==> config.mk <==
export PLATFORM = asap7
export DESIGN_NAME = operator_sequencer
export DESIGN_NICKNAME = d
export VERILOG_FILES = /design/src/rtl/operator_sequencer.sv
export SDC_FILE = /design/constraint.sdc
export NUM_CORES = 1
export LEC_CHECK = 0
export ABC_AREA = 1
export BUFFER_PORTS_ARGS = -buffer_cell BUFx2_ASAP7_75t_R
export CAP_MARGIN = 20
export CORE_MARGIN = 0.5
export CORE_UTILIZATION = 60
export CORNER = BC
export CTS_CLUSTER_DIAMETER = 20
export DETAILED_ROUTE_END_ITERATION = 16
export PLACE_DENSITY = 0.81
export RECOVER_POWER = 50
export SETUP_SLACK_MARGIN = 40.0
export SYNTH_ARGS = -nofsm -noshare
export SYNTH_HDL_FRONTEND = slang
export SYNTH_SLANG_ARGS = --single-unit
export TNS_END_PERCENT = 30
==> constraint.sdc <==
# times in ps, capacitances in fF
create_clock -name i_Clock -period 751 [get_ports i_Clock]
set_clock_uncertainty 20 [all_clocks]
set_input_delay 75.1 -clock i_Clock [delete_from_list [all_inputs] [get_ports i_Clock]]
set_output_delay 75.1 -clock i_Clock [all_outputs]
set_load 1 [all_outputs]
==> src/rtl/operator_sequencer.sv <==
// Operator issue sequencer: sweeps voice-operator IDs once per sample frame and
// drains queued host config writes into the modulator only while nothing is issued.
module operator_sequencer #(
    parameter int NUM_VOICE_OPERATORS = 256,
    parameter int ID_WIDTH            = 8,
    parameter int GAP_CYCLES          = 8,
    parameter int FIFO_DEPTH          = 4
) (
    input  logic                          i_Clock,
    input  logic                          i_Reset_n,
    input  logic                          i_Enable,
    output logic                          o_IssueValid,
    output logic [ID_WIDTH-1:0]           o_VoiceOperator,
    output logic                          o_FrameStart,
    output logic                          o_FrameDone,
    input  logic                          i_CfgValid,
    output logic                          o_CfgReady,
    input  logic [ID_WIDTH-1:0]           i_CfgAddr,
    input  logic [15:0]                   i_CfgData,
    output logic                          o_AlgorithmWriteEnable,
    output logic [ID_WIDTH-1:0]           o_ConfigWriteAddr,
    output logic [15:0]                   o_ConfigWriteData,
    output logic [$clog2(FIFO_DEPTH):0]   o_FifoLevel
);

    localparam int PTR_W = (FIFO_DEPTH > 1) ? $clog2(FIFO_DEPTH) : 1;
    localparam int LVL_W = $clog2(FIFO_DEPTH) + 1;
    localparam int GAP_W = $clog2(GAP_CYCLES + 1);
    localparam logic [ID_WIDTH-1:0] LAST_ID  = ID_WIDTH'(NUM_VOICE_OPERATORS - 1);
    localparam logic [GAP_W-1:0]    LAST_GAP = GAP_W'(GAP_CYCLES - 1);

    typedef enum logic [1:0] {IDLE, RUN, GAP} state_t;

    state_t              state, state_nxt;
    logic [ID_WIDTH-1:0] id_nxt, id_inc;
    logic [GAP_W-1:0]    gap_cnt, gap_nxt;
    logic                issue_nxt, start_nxt, done_nxt;

    // ---------------- frame FSM ----------------
    always_ff @(posedge i_Clock or negedge i_Reset_n) begin
        if (!i_Reset_n) begin
            state   <= IDLE;
            gap_cnt <= '0;
        end else begin
            state   <= state_nxt;
            gap_cnt <= gap_nxt;
        end
    end

    assign id_inc = o_VoiceOperator + 1'b1;

    // Issue outputs are computed one cycle ahead so they leave straight from flops.
    always_comb begin
        state_nxt = state;
        id_nxt    = o_VoiceOperator;
        gap_nxt   = gap_cnt;
        issue_nxt = 1'b0;
        start_nxt = 1'b0;
        done_nxt  = 1'b0;
        case (state)
            IDLE: begin
                if (i_Enable) begin
                    state_nxt = RUN;
                    id_nxt    = '0;
                    issue_nxt = 1'b1;
                    start_nxt = 1'b1;
                    done_nxt  = (LAST_ID == '0);
                end
            end
            RUN: begin
                if (o_VoiceOperator == LAST_ID) begin
                    state_nxt = GAP;
                    id_nxt    = '0;
                    gap_nxt   = '0;
                end else begin
                    id_nxt    = id_inc;
                    issue_nxt = 1'b1;
                    done_nxt  = (id_inc == LAST_ID);
                end
            end
            GAP: begin
                if (gap_cnt == LAST_GAP) begin
                    gap_nxt = '0;
                    if (i_Enable) begin
                        state_nxt = RUN;
                        id_nxt    = '0;
                        issue_nxt = 1'b1;
                        start_nxt = 1'b1;
                        done_nxt  = (LAST_ID == '0);
                    end else begin
                        state_nxt = IDLE;
                    end
                end else begin
                    gap_nxt = gap_cnt + 1'b1;
                end
            end
            default: state_nxt = IDLE;
        endcase
    end

    always_ff @(posedge i_Clock or negedge i_Reset_n) begin
        if (!i_Reset_n) begin
            o_IssueValid    <= 1'b0;
            o_VoiceOperator <= '0;
            o_FrameStart    <= 1'b0;
            o_FrameDone     <= 1'b0;
        end else begin
            o_IssueValid    <= issue_nxt;
            o_VoiceOperator <= id_nxt;
            o_FrameStart    <= start_nxt;
            o_FrameDone     <= done_nxt;
        end
    end

    // ---------------- config write queue ----------------
    logic [ID_WIDTH-1:0] addr_mem [FIFO_DEPTH];
    logic [15:0]         data_mem [FIFO_DEPTH];
    logic [PTR_W-1:0]    rd_ptr, wr_ptr, rd_nxt;
    logic [LVL_W-1:0]    level, level_nxt, remain;
    logic                push, pop, drain_nxt;
    logic [ID_WIDTH-1:0] head_addr_nxt;
    logic [15:0]         head_data_nxt;

    function automatic logic [PTR_W-1:0] ptr_inc(input logic [PTR_W-1:0] p);
        return (p == PTR_W'(FIFO_DEPTH - 1)) ? '0 : p + 1'b1;
    endfunction

    // Ready ignores a same-cycle pop so a full queue never accepts.
    assign o_CfgReady = (level < LVL_W'(FIFO_DEPTH));
    assign push       = i_CfgValid && o_CfgReady;
    assign pop        = o_AlgorithmWriteEnable;
    assign o_FifoLevel = level;

    // The entry on the write port stays counted until the end of its strobe cycle.
    always_comb begin
        rd_nxt        = pop ? ptr_inc(rd_ptr) : rd_ptr;
        remain        = level - LVL_W'(pop);
        level_nxt     = remain + LVL_W'(push);
        head_addr_nxt = (remain == '0) ? i_CfgAddr : addr_mem[rd_nxt];
        head_data_nxt = (remain == '0) ? i_CfgData : data_mem[rd_nxt];
        drain_nxt     = (state_nxt != RUN) && (level_nxt != '0);
    end

    always_ff @(posedge i_Clock) begin
        if (push) begin
            addr_mem[wr_ptr] <= i_CfgAddr;
            data_mem[wr_ptr] <= i_CfgData;
        end
    end

    always_ff @(posedge i_Clock or negedge i_Reset_n) begin
        if (!i_Reset_n) begin
            rd_ptr <= '0;
            wr_ptr <= '0;
            level  <= '0;
        end else begin
            rd_ptr <= rd_nxt;
            if (push) wr_ptr <= ptr_inc(wr_ptr);
            level  <= level_nxt;
        end
    end

    always_ff @(posedge i_Clock or negedge i_Reset_n) begin
        if (!i_Reset_n) begin
            o_AlgorithmWriteEnable <= 1'b0;
            o_ConfigWriteAddr      <= '0;
            o_ConfigWriteData      <= '0;
        end else begin
            o_AlgorithmWriteEnable <= drain_nxt;
            if (drain_nxt) begin
                o_ConfigWriteAddr <= head_addr_nxt;
                o_ConfigWriteData <= head_data_nxt;
            end
        end
    end

endmodule

# Word-level counts from Yosys, hierarchy flattened
# Memory sizes are Yosys's and may differ from the RTL's.
# Cells that the tools add are included.
# word_totals
register_bits	49
mem_bits_rw	96
wordCells	66
mem_count	2
out_inout_bits	40
# classes
reduce_logical	9
order_cmp	1
mux	26
addsub	6
eq_ne	10
# mem_list
name	words	word_bits	rd	rd_ports_with_merged_regs	write_ports	line_no	source
data_mem	4	16	1	0	1	117	logic [15:0] data_mem [FIFO_DEPTH];
addr_mem	4	8	1	0	1	116	logic [ID_WIDTH-1:0] addr_mem [FIFO_DEPTH];
# ops
cell	n
$mux W8	4
$pmux W8 S3	1
$eq A8 B8 Y1 const B	2
$mux W16	1
$mux W2	6
$add A8 B1 Y8 const B	1
$mux W1	8
$mux W4	2
$pmux W4 S2	1
$eq A2 B2 Y1 const B	3
$pmux W2 S3	1
$reduce_bool A3 Y1	2
$add A2 B1 Y2 const B	2
$add A4 B1 Y4 const B	1
$eq A4 B3 Y1 const B	1
$ne A2 B2 Y1 const B	2
$reduce_and A2 Y1	2
$add A3 B1 Y3	1
$logic_not A3 Y1	1
$lt A3 B3 Y1 const B	1
$pmux W1 S3	1
$sub A3 B1 Y3	1
$eq A2 B1 Y1 const B	1
$logic_and A1 B1 Y1	2
4 further kinds	4

# Longest topological paths before layout
# Gate-level depths: netlist of run 1.
# depth
word_depth	5
ltp_mapped	11
ltp_nobuf	10

# Worst setup path before layout of run 1
# Ideal clock, no wire load.
# synth_timing
path_type	input-to-reg
start	in i_CfgValid
end	reg o_ConfigWriteAddr[5]
required_time_ps	716.0
path_stages	9
slack_ps	484.3
arrival_ps	231.7
setup_time_ps	15.0
cell_sequence	AND2x2 > INVx1 > NOR2x2 > NAND2x2 > XOR2x2 > AOI21x1 > BUFx4f > NAND2x1 > NAND2x1
# synth_via
elab_chain_len	4
# synth_rtl
element	line_no	source
start: declaration	16	input logic i_CfgValid,
$logic_and A1 B1 Y1	130	assign push = i_CfgValid && o_CfgReady;
$add A3 B1 Y3	138	level_nxt = remain + LVL_W'(push);
$reduce_bool A3 Y1	141	drain_nxt = (state_nxt != RUN) && (level_nxt != '0);
$logic_and A1 B1 Y1	141	
end signal: assignment	171	o_ConfigWriteAddr <= head_addr_nxt;
end: declaration	21	output logic [ID_WIDTH-1:0] o_ConfigWriteAddr,
# No other way between the ends.
# A chain may end at the register's enable or synchronous reset.

# Worst setup path after layout of run 1
# layout_timing
start	reg o_AlgorithmWriteEnable
end	reg o_ConfigWriteAddr[0]
# layout_via
elab_chain_len	4
word_cells_on_any_way	8
cone_classes	add/sub: 2; mux: 2; reduce/logical: 3; memory: 1
# layout_rtl
element	line_no	source
start: declaration	20	output logic o_AlgorithmWriteEnable,
start signal: assignment	169	o_AlgorithmWriteEnable <= drain_nxt;
$sub A3 B1 Y3	137	remain = level - LVL_W'(pop);
$add A3 B1 Y3	138	
$reduce_bool A3 Y1	141	
$logic_and A1 B1 Y1	141	
# Parallel ways exist; a longest one is shown, timed or not.

==> results of run 1 <==
[layout by cell type (no fill, tap or decap), types with 3 or more instances in the layout]
master	Yosys	routed
AND2x2	6	6
AND3x1	5	5
AO21x1	107	107
AOI21x1	53	53
BUFx10	0	16
BUFx12	0	4
BUFx2	40	73
BUFx3	5	5
BUFx4	0	3
DFFASRHQNx1	48	48
DFFHQNx1	96	96
INVx1	171	172
INVx2	3	3
INVx3	0	4
NAND2x1	164	165
NAND2x2	21	20
NOR2x1	112	111
OAI21x1	79	79
TIEHIx1	1	48
XOR2x2	9	9
[state kept, by name (all words and copies together), names as in the netlist]
| name | count |
|---|---|
| o_ConfigWriteAddr | 8 |
| o_AlgorithmWriteEnable | 1 |
| addr_mem | 32 |
| rd_ptr | 2 |
| wr_ptr | 2 |
| o_ConfigWriteData | 16 |
| data_mem | 64 |
| o_VoiceOperator | 8 |
| o_FrameStart | 1 |
| state | 2 |
| gap_cnt | 4 |
| o_FrameDone | 1 |
| o_FifoLevel | 3 |
[worst max path at each step]
stage,startpoint,endpoint,slack (ps)
2_1_floorplan,i_CfgValid,o_ConfigWriteAddr[5],484
3_3_place_gp,i_CfgValid,o_ConfigWriteData[10],407
3_5_place_dp,o_AlgorithmWriteEnable,o_ConfigWriteAddr[3],416
4_1_cts,o_AlgorithmWriteEnable,o_ConfigWriteAddr[3],412
5_1_grt,o_AlgorithmWriteEnable,o_ConfigWriteAddr[0],396
6_report,o_AlgorithmWriteEnable,o_ConfigWriteAddr[0],400
[area by class of cell]
| type | instances | area [um2] | share of cell area, % |
|---|---|---|---|
| repair buffers | 76 | 5.96 | 4.73 |
| flip-flops and latches | 144 | 46.2 | 36.6 |
| inverters | 175 | 7.74 | 6.14 |
| multi-input cells | 569 | 56.2 | 44.6 |
| clock buffers | 27 | 4.68 | 3.71 |
| well taps | 100 | 2.92 | 2.31 |
| tie cells | 48 | 2.10 | 1.66 |
| clock inverters | 5 | 0.350 | 0.277 |
[power groups by stage]
stage | Sequential, mW | Clock (mW) | Combinational, mW
after floorplan | 0.466 | 0 | 0.379
after global placement | 0.467 | 0 | 0.412
after detailed placement | 0.468 | 0 | 0.416
after CTS | 0.461 | 0.284 | 0.419
after global routing | 0.464 | 0.292 | 0.442
final | 0.460 | 0.282 | 0.419
[worst max-delay path, cell delays in order, from the launching register on]
cell and delay, ps:
DFFASRHQNx1 71, XNOR2x1 35, AND3x1 17, BUFx3 27, INVx2 83, OAI21x1 21
NAND2x1 14, NAND2x1 11, NAND2x2 10
[per-layer routing]
metal / vias to the layer above / GRT usage, %
M1: 2994 / -
M2: 3976 / 26.3
M3: 339 / 23.5
M4: 69 / 2.49
M5: 0 / 2.90
M6: 0 / 0
M7: - / 0
[kinds of logic after synthesis]
logic type | share of synthesized area [%]
simple gates | 25.1
compound gates | 22.2
buf+inv | 10.4
flops | 40.4
xor+xnor | 1.85
other cells | 0.0382
[through the flow]
step / setup WS (ps) / utilization [%] / hold slack (ps)
finish: 400 / 68.1 / 16.9
global placement: 407 / 65.2 / 16.6
global route: 396 / 68.1 / 18.4
CTS: 412 / 68.0 / 17.7
detailed placement: 416 / 65.3 / 17.4
floorplan: 484 / - / 15.7
==> metrics.txt, run 1 <==
RSZ-0062 raised after global routing false; clock slew seen by the registers of the worst setup and hold paths 11 ps; top post-synthesis cells by count 171 x INVx1, 164 x NAND2x1, 112 x NOR2x1, 107 x AO21x1, 96 x DFFHQNx1; most repeated cell in the gate-level netlist after synthesis INVx1; Max FO, Critical Path 25; endpoint of the lowest-slack register-to-register path o_ConfigWriteAddr[0]; maximum number of pins on one net before global-route repair 50; library cells used by synthesis 28; max_cap viols 0; fraction of power spent switching nets 33.4%; share of power burned in combinational logic 36.1%; final routed DRC violation total 0; proportion of register bits with asynchronous set or reset after synthesis 33.3%; critical path start-end classification reg2reg; endpoint type of the worst setup path flop; die area 219 um2; estimated wirelength of the detail-placed design 1190 um; depth of the worst register-to-register path 8; clock root buffer BUFx4; Slew HR 25.0%; required time worst endpoint 777 ps; primary flip-flop cell chosen by synthesis mapping DFFHQNx1; library cell occupying the most area in the post-synthesis netlist DFFHQNx1; Critical Path AT 378 ps; final layout net count 1,059; outcome finished clean; Total Neg Setup Slack 0 ps; actual slew at the worst max-slew pin 240 ps; # placed instances 1,111; overall power after layout 1.16 mW; latest clock arrival within the worst-skew pair 62 ps; detail-routed net length per standard cell 1.66 um; I/O pin count 68; top layer reached by signal wires M5; non-filler cells, final 1,144; CTS tree done; core box area 185 um2; average footprint of a synthesized cell 0.122 um2; global-route usage over all layers 11.3%; sum of M4 wire segment lengths after detailed routing 177 um; count of instances resized after the clock tree is built 0; final-layout fill cell count 1,054; final design instance area without fill 126 um2; growth of design area from synthesis to finish 10.3%; number of core rows 50; flip-flop and latch count after synthesis 144; net switching power 388 uW; Post-Route WL 1900 um; CTS Buf Count 17; Pleak 69.1 nW; router iterations before antenna repair 4; final-report max-slew violation count 0; Port Buffers 67; M3 Routed Length 949 um; routed length on M2 728 um; count of mapped cells out of synthesis 939; number of sinks driven by the clock tree 144; Diodes inserted 0; kind of start point of the critical path flop; Post-CTS Setup Inserts 0; cell area after synthesis 114 um2; top-area cell type share of the netlist area 24.5%; number of global-route vias before repair 6,713; number of endpoints with negative hold slack in the final report 0; final setup violating endpoints 0; count of H-tree levels built during CTS 4; internal reg-to-reg setup slack 400 ps; via count of the routed design 7,378; number of warnings issued by yosys 1; internal power 773 uW; clock network power share 24.3%; number of hold-repair buffers added at the cts stage 0; mean number of vias per cell 6.45; final critical delay including setup and external delays 351 ps; cell types occupying the most area after synthesis DFFHQNx1 24%, DFFASRHQNx1 16%, NAND2x1 13%; share of the clock period used by the worst path after layout 46.8%; class of the most critical hold timing path in2async; clk buf depth 2; Crit Reg-Reg Startpoint o_AlgorithmWriteEnable; number of nets with antenna violations after routing 0; initial cell density of the core 61.8%; horizontal die dimension 14.8 um; largest vdd supply drop 2.67 mV; number of DRC markers in iteration 0 107; sequential cell area fraction in the yosys report 40.4%; part of the power in registers 39.6%; die height 14.8 um; Fmax 2.85 GHz; placer congestion estimate 0.539; global-route congestion overflow total 0; wire length of the first global-routing pass 3110 um; Placed Area 121 um2; PwrDens 9200 mW/mm2; share of cells above drive strength 1 14.6%
Power figures use the tool's default switching activity.
==> run 2: changes to the inputs <==
clock period = 340 ps   (was 751 ps; I/O delays follow)
==> run 2 against run 1 <==
  * Routed wire length rose by 7.1%
  * First-iteration DRC count rose by 8.4%
  * Clock-buffer cell count rose by 2
  * Critical path depth fell by 1
  * Clock power rose by 130%
  * Sequential power rose by 120%
  * Global-route usage rose by 0.63 points
  * Core utilization rose by 2.9 points
  * Cell count rose by 6.1%
  * Largest power group unchanged
==> metrics.txt, run 2 (synthesis gave the netlist of run 1 again) <==
cell breakdown of the critical path NOR2x2 -> XNOR2x2 -> AOI21x1 -> OAI21x1 -> NAND2x1 -> NAND2x1 -> NAND2x2 (was XNOR2x1 -> AND3x1 -> BUFx3 -> INVx2 -> OAI21x1 -> NAND2x1 -> NAND2x1 -> NAND2x2); endpoint of the lowest-slack register-to-register path o_ConfigWriteData[10] (was o_ConfigWriteAddr[0]); count of H-tree levels built during CTS 4 (unchanged); final critical delay including setup and external delays 293 ps (was 351 ps); Pleak 73.3 nW (was 69.1 nW); Slew HR 42.2% (was 25.0%); CTS Buf Count 17 (unchanged); worst slack on hold paths 0.314 ps (was 16.9 ps); most common library cell in the layout ignoring fill and taps INVx1 (unchanged); max_cap viols 0 (unchanged); CP Buf/Inv Count 0 (was 2); final design instance area without fill 132 um2 (was 126 um2); number of nets with antenna violations after routing 0 (unchanged); final-report max-slew violation count 0 (unchanged); Crit Reg-Reg Startpoint o_AlgorithmWriteEnable (unchanged); final layout net count 1,129 (was 1,059); Multi-input gate area 56.2 um2 (unchanged); critical path start-end classification reg2reg (unchanged); part of the power in registers 39.0% (was 39.6%); GR M2 Demand/Resource 27.7% (was 26.3%); clock network power share 24.9% (was 24.3%); fraction of power spent switching nets 33.5% (was 33.4%); depth of the worst register-to-register path 7 (was 8); Port Buffers 67 (unchanged); clk buf depth 2 (unchanged); outcome finished clean (unchanged); non-filler cells, final 1,214 (was 1,144); share of cells above drive strength 1 19.8% (was 14.6%); number of sinks driven by the clock tree 144 (unchanged); number of DRC markers in iteration 0 116 (was 107); overall power after layout 2.61 mW (was 1.16 mW); Post-CTS Setup Inserts 0 (unchanged); horizontal die dimension 14.8 um (unchanged); I/O pin count 68 (unchanged); largest vdd supply drop 5.29 mV (was 2.67 mV); pre-CTS setup slack 55.8 ps (was 416 ps); Post-Route WL 2030 um (was 1900 um); commonest cells after routing, fill and taps aside 173 x INVx1, 165 x NAND2x1, 135 x BUFx2, 111 x NOR2x1, 107 x AO21x1 (was 172 x INVx1, 165 x NAND2x1, 111 x NOR2x1, 107 x AO21x1, 96 x DFFHQNx1); max FFs per register 64 (unchanged); number of core rows 50 (unchanged); CP delay by family, top XOR/XNOR gates (was buffers and inverters); PwrDens 19,900 mW/mm2 (was 9200 mW/mm2); internal reg-to-reg setup slack 47 ps (was 400 ps); die height 14.8 um (unchanged); initial cell density of the core 61.8% (unchanged); die area 219 um2 (unchanged); router iterations before antenna repair 3 (was 4); M3 Routed Length 1030 um (was 949 um); placer congestion estimate 0.550 (was 0.539); mean number of vias per cell 6.39 (was 6.45); Placed Area 122 um2 (was 121 um2); via count of the routed design 7,758 (was 7,378); RSZ-0062 raised after global routing false (unchanged); share of the clock period used by the worst path after layout 86.1% (was 46.8%); final routed DRC violation total 0 (unchanged); class of the most critical hold timing path in2async (unchanged); PnR worst setup slack 47.2 ps (was 400 ps); Fmax 3.42 GHz (was 2.85 GHz); maximum number of pins on one net before global-route repair 50 (unchanged); Max FO, Critical Path 25 (unchanged); growth of design area from synthesis to finish 15.0% (was 10.3%); final-layout fill cell count 1,022 (was 1,054); Largest regs data_mem x64, addr_mem x32, o_ConfigWriteData x16 (unchanged); count of instances resized after the clock tree is built 0 (unchanged); endpoint type of the worst setup path flop (unchanged); sum of M4 wire segment lengths after detailed routing 176 um (was 177 um); number of global-route vias before repair 7,248 (was 6,713); routed length on M2 782 um (was 728 um); M4 Use GR 2.86% (was 2.49%); CP max stage delay 74 ps (was 83 ps); clock slew seen by the registers of the worst setup and hold paths 11 ps (about the same); internal power 1.74 mW (was 773 uW); busiest grt layer M2 (unchanged); standard cell with the maximum stage delay on the critical path XNOR2x2 (was INVx2); cell type with the highest occurrence count on the critical path NAND2x1 (unchanged); M3 routing resource usage after global routing 25.1% (was 23.5%); core box area 185 um2 (unchanged); Seq. cell area 46.2 um2 (unchanged); Util after Layout 71.0% (was 68.1%); # placed instances 1,121 (was 1,111); clock root buffer BUFx4 (unchanged); estimated wirelength of the detail-placed design 1320 um (was 1190 um); share of power burned in combinational logic 36.1% (about the same); largest register by flop count data_mem (unchanged); net switching power 876 uW (was 388 uW); global-route congestion overflow total 0 (unchanged); Critical Path AT 319 ps (was 378 ps); number of endpoints with negative hold slack in the final report 0 (unchanged); detail-routed net length per standard cell 1.68 um (was 1.66 um); final setup violating endpoints 0 (unchanged); Total Neg Setup Slack 0 ps (unchanged); global-route usage over all layers 12.0% (was 11.3%); kind of start point of the critical path flop (unchanged); number of hold-repair buffers added at the cts stage 59 (was 0); required time worst endpoint 367 ps (was 777 ps); wire length of the first global-routing pass 3300 um (was 3110 um); CTS tree done (unchanged); latest clock arrival within the worst-skew pair 62 ps (about the same); Diodes inserted 0 (unchanged); actual slew at the worst max-slew pin 185 ps (was 240 ps)
## run 2: worst max path at each step
stage                                 startpoint                     to  slack [ps]  cells after the start
after floorplan                   o_FifoLevel[2]   o_ConfigWriteAddr[5]          88                      9
after global placement    o_AlgorithmWriteEnable  o_ConfigWriteData[13]          58                      7
after detailed placement  o_AlgorithmWriteEnable  o_ConfigWriteData[10]          56                      7
after CTS                 o_AlgorithmWriteEnable  o_ConfigWriteData[10]          53                      7
after global routing      o_AlgorithmWriteEnable  o_ConfigWriteData[10]          42                      7
final                     o_AlgorithmWriteEnable  o_ConfigWriteData[10]          47                      7
## run 2: power by group through the flow
stage	combinational, mW	clock, mW	sequential, mW
6_report	0.944	0.651	1.02
5_1_grt	0.989	0.674	1.03
4_1_cts	0.944	0.653	1.02
3_5_place_dp	0.923	0	1.04
3_3_place_gp	0.912	0	1.03
2_1_floorplan	0.837	0	1.03
## run 2: cell type report
type / instances / share of cell area [%]
tap: 100 / 2.22
clock inverter: 3 / 0.144
timing repair buffer: 146 / 8.47
multi-input combinational: 569 / 42.7
clock buffer: 29 / 3.86
inverter: 175 / 5.88
sequential: 144 / 35.1
tie: 48 / 1.60
## run 2: worst reg2reg max path, delay by kind of cell, from the launching register on
kind,cells,stage delay (ps)
AO/OA/AOI/OAI,2,43
flip-flops,1,72
XOR/XNOR,1,75
AND/OR/NAND/NOR,4,68
## run 2: metal layers
metal  vias up  share of wire, %
M3         370                51
M1        3134                 -
M6           0                 0
M2        4198                38
M7           -                 0
M5           0               2.2
M4          56               8.7
==> run 3: changes to the inputs <==
GPL_TIMING_DRIVEN = 0   (was unset)
SETUP_SLACK_MARGIN = 50.0   (was 40.0)
==> run 3 against run 2 <==
  * Maximum frequency rose by 3.3%
  * Core utilization rose by 1.7 points
  * Clock power rose by 20%
  * Combinational power rose by 2.2%
  * Sequential power barely moved
  * Flip-flop and latch count did not move
  * Sequential share of layout area fell by 0.83 points
  * Critical endpoint is now o_ConfigWriteData[0]
  * Clock-buffer cell count fell by 4
==> metrics.txt, run 3 (synthesis gave the netlist of run 1 again) <==
clk buf depth 2 (unchanged); count of instances resized after the clock tree is built 0 (unchanged); standard cell with the maximum stage delay on the critical path DFFASRHQNx1 (was XNOR2x2); global-route congestion overflow total 0 (unchanged); cell type with the highest occurrence count on the critical path NAND2x1 (unchanged); final design instance area without fill 135 um2 (was 132 um2); routed length on M2 782 um (unchanged); required time worst endpoint 367 ps (about the same); placer congestion estimate 0.552 (was 0.550); clock network power share 28.3% (was 24.9%); Placed Area 124 um2 (was 122 um2); detail-routed net length per standard cell 1.74 um (was 1.68 um); clock root buffer BUFx4 (unchanged); number of global-route vias before repair 7,261 (was 7,248); number of nets with antenna violations after routing 0 (unchanged); most common library cell in the layout ignoring fill and taps INVx1 (unchanged); Post-CTS Setup Inserts 0 (unchanged); CP delay by family, top simple AND/OR/NAND/NOR gates (was XOR/XNOR gates); final layout net count 1,158 (was 1,129); final-report max-slew violation count 0 (unchanged); Slew HR 58.0% (was 42.2%); via count of the routed design 8,046 (was 7,758); largest register by flop count data_mem (unchanged); Port Buffers 67 (unchanged); final critical delay including setup and external delays 283 ps (was 293 ps); final setup violating endpoints 0 (unchanged); latest clock arrival within the worst-skew pair 62 ps (about the same); PwrDens 20,500 mW/mm2 (was 19,900 mW/mm2); Post-Route WL 2160 um (was 2030 um); cell breakdown of the critical path AND2x2 -> INVx1 -> NOR2x2 -> NAND2x1 -> XOR2x2 -> AOI21x1 -> BUFx4f -> NAND2x1 -> NAND2x1 (was NOR2x2 -> XNOR2x2 -> AOI21x1 -> OAI21x1 -> NAND2x1 -> NAND2x1 -> NAND2x2); share of the clock period used by the worst path after layout 83.3% (was 86.1%); die height 14.8 um (unchanged); endpoint type of the worst setup path flop (unchanged); Total Neg Setup Slack 0 ps (unchanged); kind of start point of the critical path flop (unchanged); initial cell density of the core 61.8% (unchanged); net switching power 914 uW (was 876 uW); fraction of power spent switching nets 33.1% (was 33.5%); RSZ-0062 raised after global routing false (unchanged); max_cap viols 0 (unchanged); Max FO, Critical Path 10 (was 25); mean number of vias per cell 6.47 (was 6.39); final-layout fill cell count 1,012 (was 1,022); Fmax 3.53 GHz (was 3.42 GHz); internal reg-to-reg setup slack 57 ps (was 47 ps); core box area 185 um2 (unchanged); Util after Layout 72.8% (was 71.0%); global-route usage over all layers 12.8% (was 12.0%); maximum number of pins on one net before global-route repair 32 (was 50); estimated wirelength of the detail-placed design 1470 um (was 1320 um); I/O pin count 68 (unchanged); number of sinks driven by the clock tree 144 (unchanged); die area 219 um2 (unchanged); final routed DRC violation total 0 (unchanged); count of H-tree levels built during CTS 4 (unchanged); sum of M4 wire segment lengths after detailed routing 251 um (was 176 um); actual slew at the worst max-slew pin 134 ps (was 185 ps); max FFs per register 64 (unchanged); number of core rows 50 (unchanged); CP Buf/Inv Count 2 (was 0); clock slew seen by the registers of the worst setup and hold paths 13 ps (was 11 ps); number of DRC markers in iteration 0 117 (was 116); horizontal die dimension 14.8 um (unchanged); Diodes inserted 0 (unchanged); wire length of the first global-routing pass 3460 um (was 3300 um); growth of design area from synthesis to finish 17.8% (was 15.0%); CTS tree done (unchanged); Largest regs data_mem x64, addr_mem x32, o_ConfigWriteData x16 (unchanged); class of the most critical hold timing path in2async (unchanged); number of endpoints with negative hold slack in the final report 0 (unchanged); commonest cells after routing, fill and taps aside 174 x INVx1, 166 x BUFx2, 165 x NAND2x1, 112 x NOR2x1, 107 x AO21x1 (was 173 x INVx1, 165 x NAND2x1, 135 x BUFx2, 111 x NOR2x1, 107 x AO21x1); internal power 1.85 mW (was 1.74 mW); Critical Path AT 310 ps (was 319 ps); largest vdd supply drop 7.71 mV (was 5.29 mV); part of the power in registers 36.8% (was 39.0%); critical path start-end classification reg2reg (unchanged); CP max stage delay 56 ps (was 74 ps); Pleak 77.1 nW (was 73.3 nW); M3 Routed Length 1070 um (was 1030 um); number of hold-repair buffers added at the cts stage 56 (was 59); router iterations before antenna repair 4 (was 3); share of power burned in combinational logic 34.9% (was 36.1%); share of cells above drive strength 1 21.7% (was 19.8%); outcome finished clean (unchanged); CTS Buf Count 17 (unchanged)
==> run 3: final cells by class <==
| cell class | instances | area [um2] | area share [%] |
|---|---|---|---|
| multi-input combinational | 569 | 56.1 | 41.7 |
| sequential | 144 | 46.2 | 34.3 |
| timing repair buffer | 125 | 9.11 | 6.76 |
| inverter | 175 | 7.67 | 5.69 |
| clock buffer | 25 | 5.93 | 4.40 |
| buffer | 50 | 4.10 | 3.04 |
| tap | 100 | 2.92 | 2.16 |
| tie | 48 | 2.10 | 1.56 |
| clock inverter | 7 | 0.583 | 0.433 |
==> run 3: final timing paths <==
check | start | end | cells past startpoint
worst max-delay path | o_FifoLevel[2] | o_ConfigWriteData[0] | 9
worst min-delay path | i_Reset_n | rd_ptr[1] | 4
worst max register to register | o_FifoLevel[2] | o_ConfigWriteData[0] | 9
worst min register to register | gap_cnt[3] | gap_cnt[3] | 1
max in group asynchronous | i_Reset_n | gap_cnt[2] | 5
min in group i_Clock | i_CfgData[6] | o_ConfigWriteData[6] | 6
==> run 3: metrics by stage <==
stage	hold WS [ps]	instances	setup slack, ps	total power, mW
floorplan	-2.90	986	88.1	1.87
global placement	16.7	1153	67.9	1.97
detailed placement	17.0	1153	67.2	1.98
CTS	0.0516	1241	62.8	2.77
global route	0.0663	1243	48.2	2.84
finish	0.474	1243	56.7	2.76
==> run 3: layer usage <==
layer	up-vias	track usage, %	part of all wire (%)
M7	-	0	0
M6	0	0	0
M5	0	2.80	2.5
M2	4298	30.3	36
M1	3192	-	-
M3	489	26.0	50
M4	67	3.23	12
==> run 3: power groups by stage <==
stage | logic (mW) | registers, mW | clock network, mW
6_report | 0.965 | 1.02 | 0.783
5_1_grt | 1.01 | 1.02 | 0.805
4_1_cts | 0.964 | 1.02 | 0.785
3_5_place_dp | 0.943 | 1.03 | 0
3_3_place_gp | 0.933 | 1.03 | 0
2_1_floorplan | 0.837 | 1.03 | 0
==> run 3: worst min-delay path, delay by kind of cell <==
kind,cells,cell delay (ps)
buffers and inverters,4,67
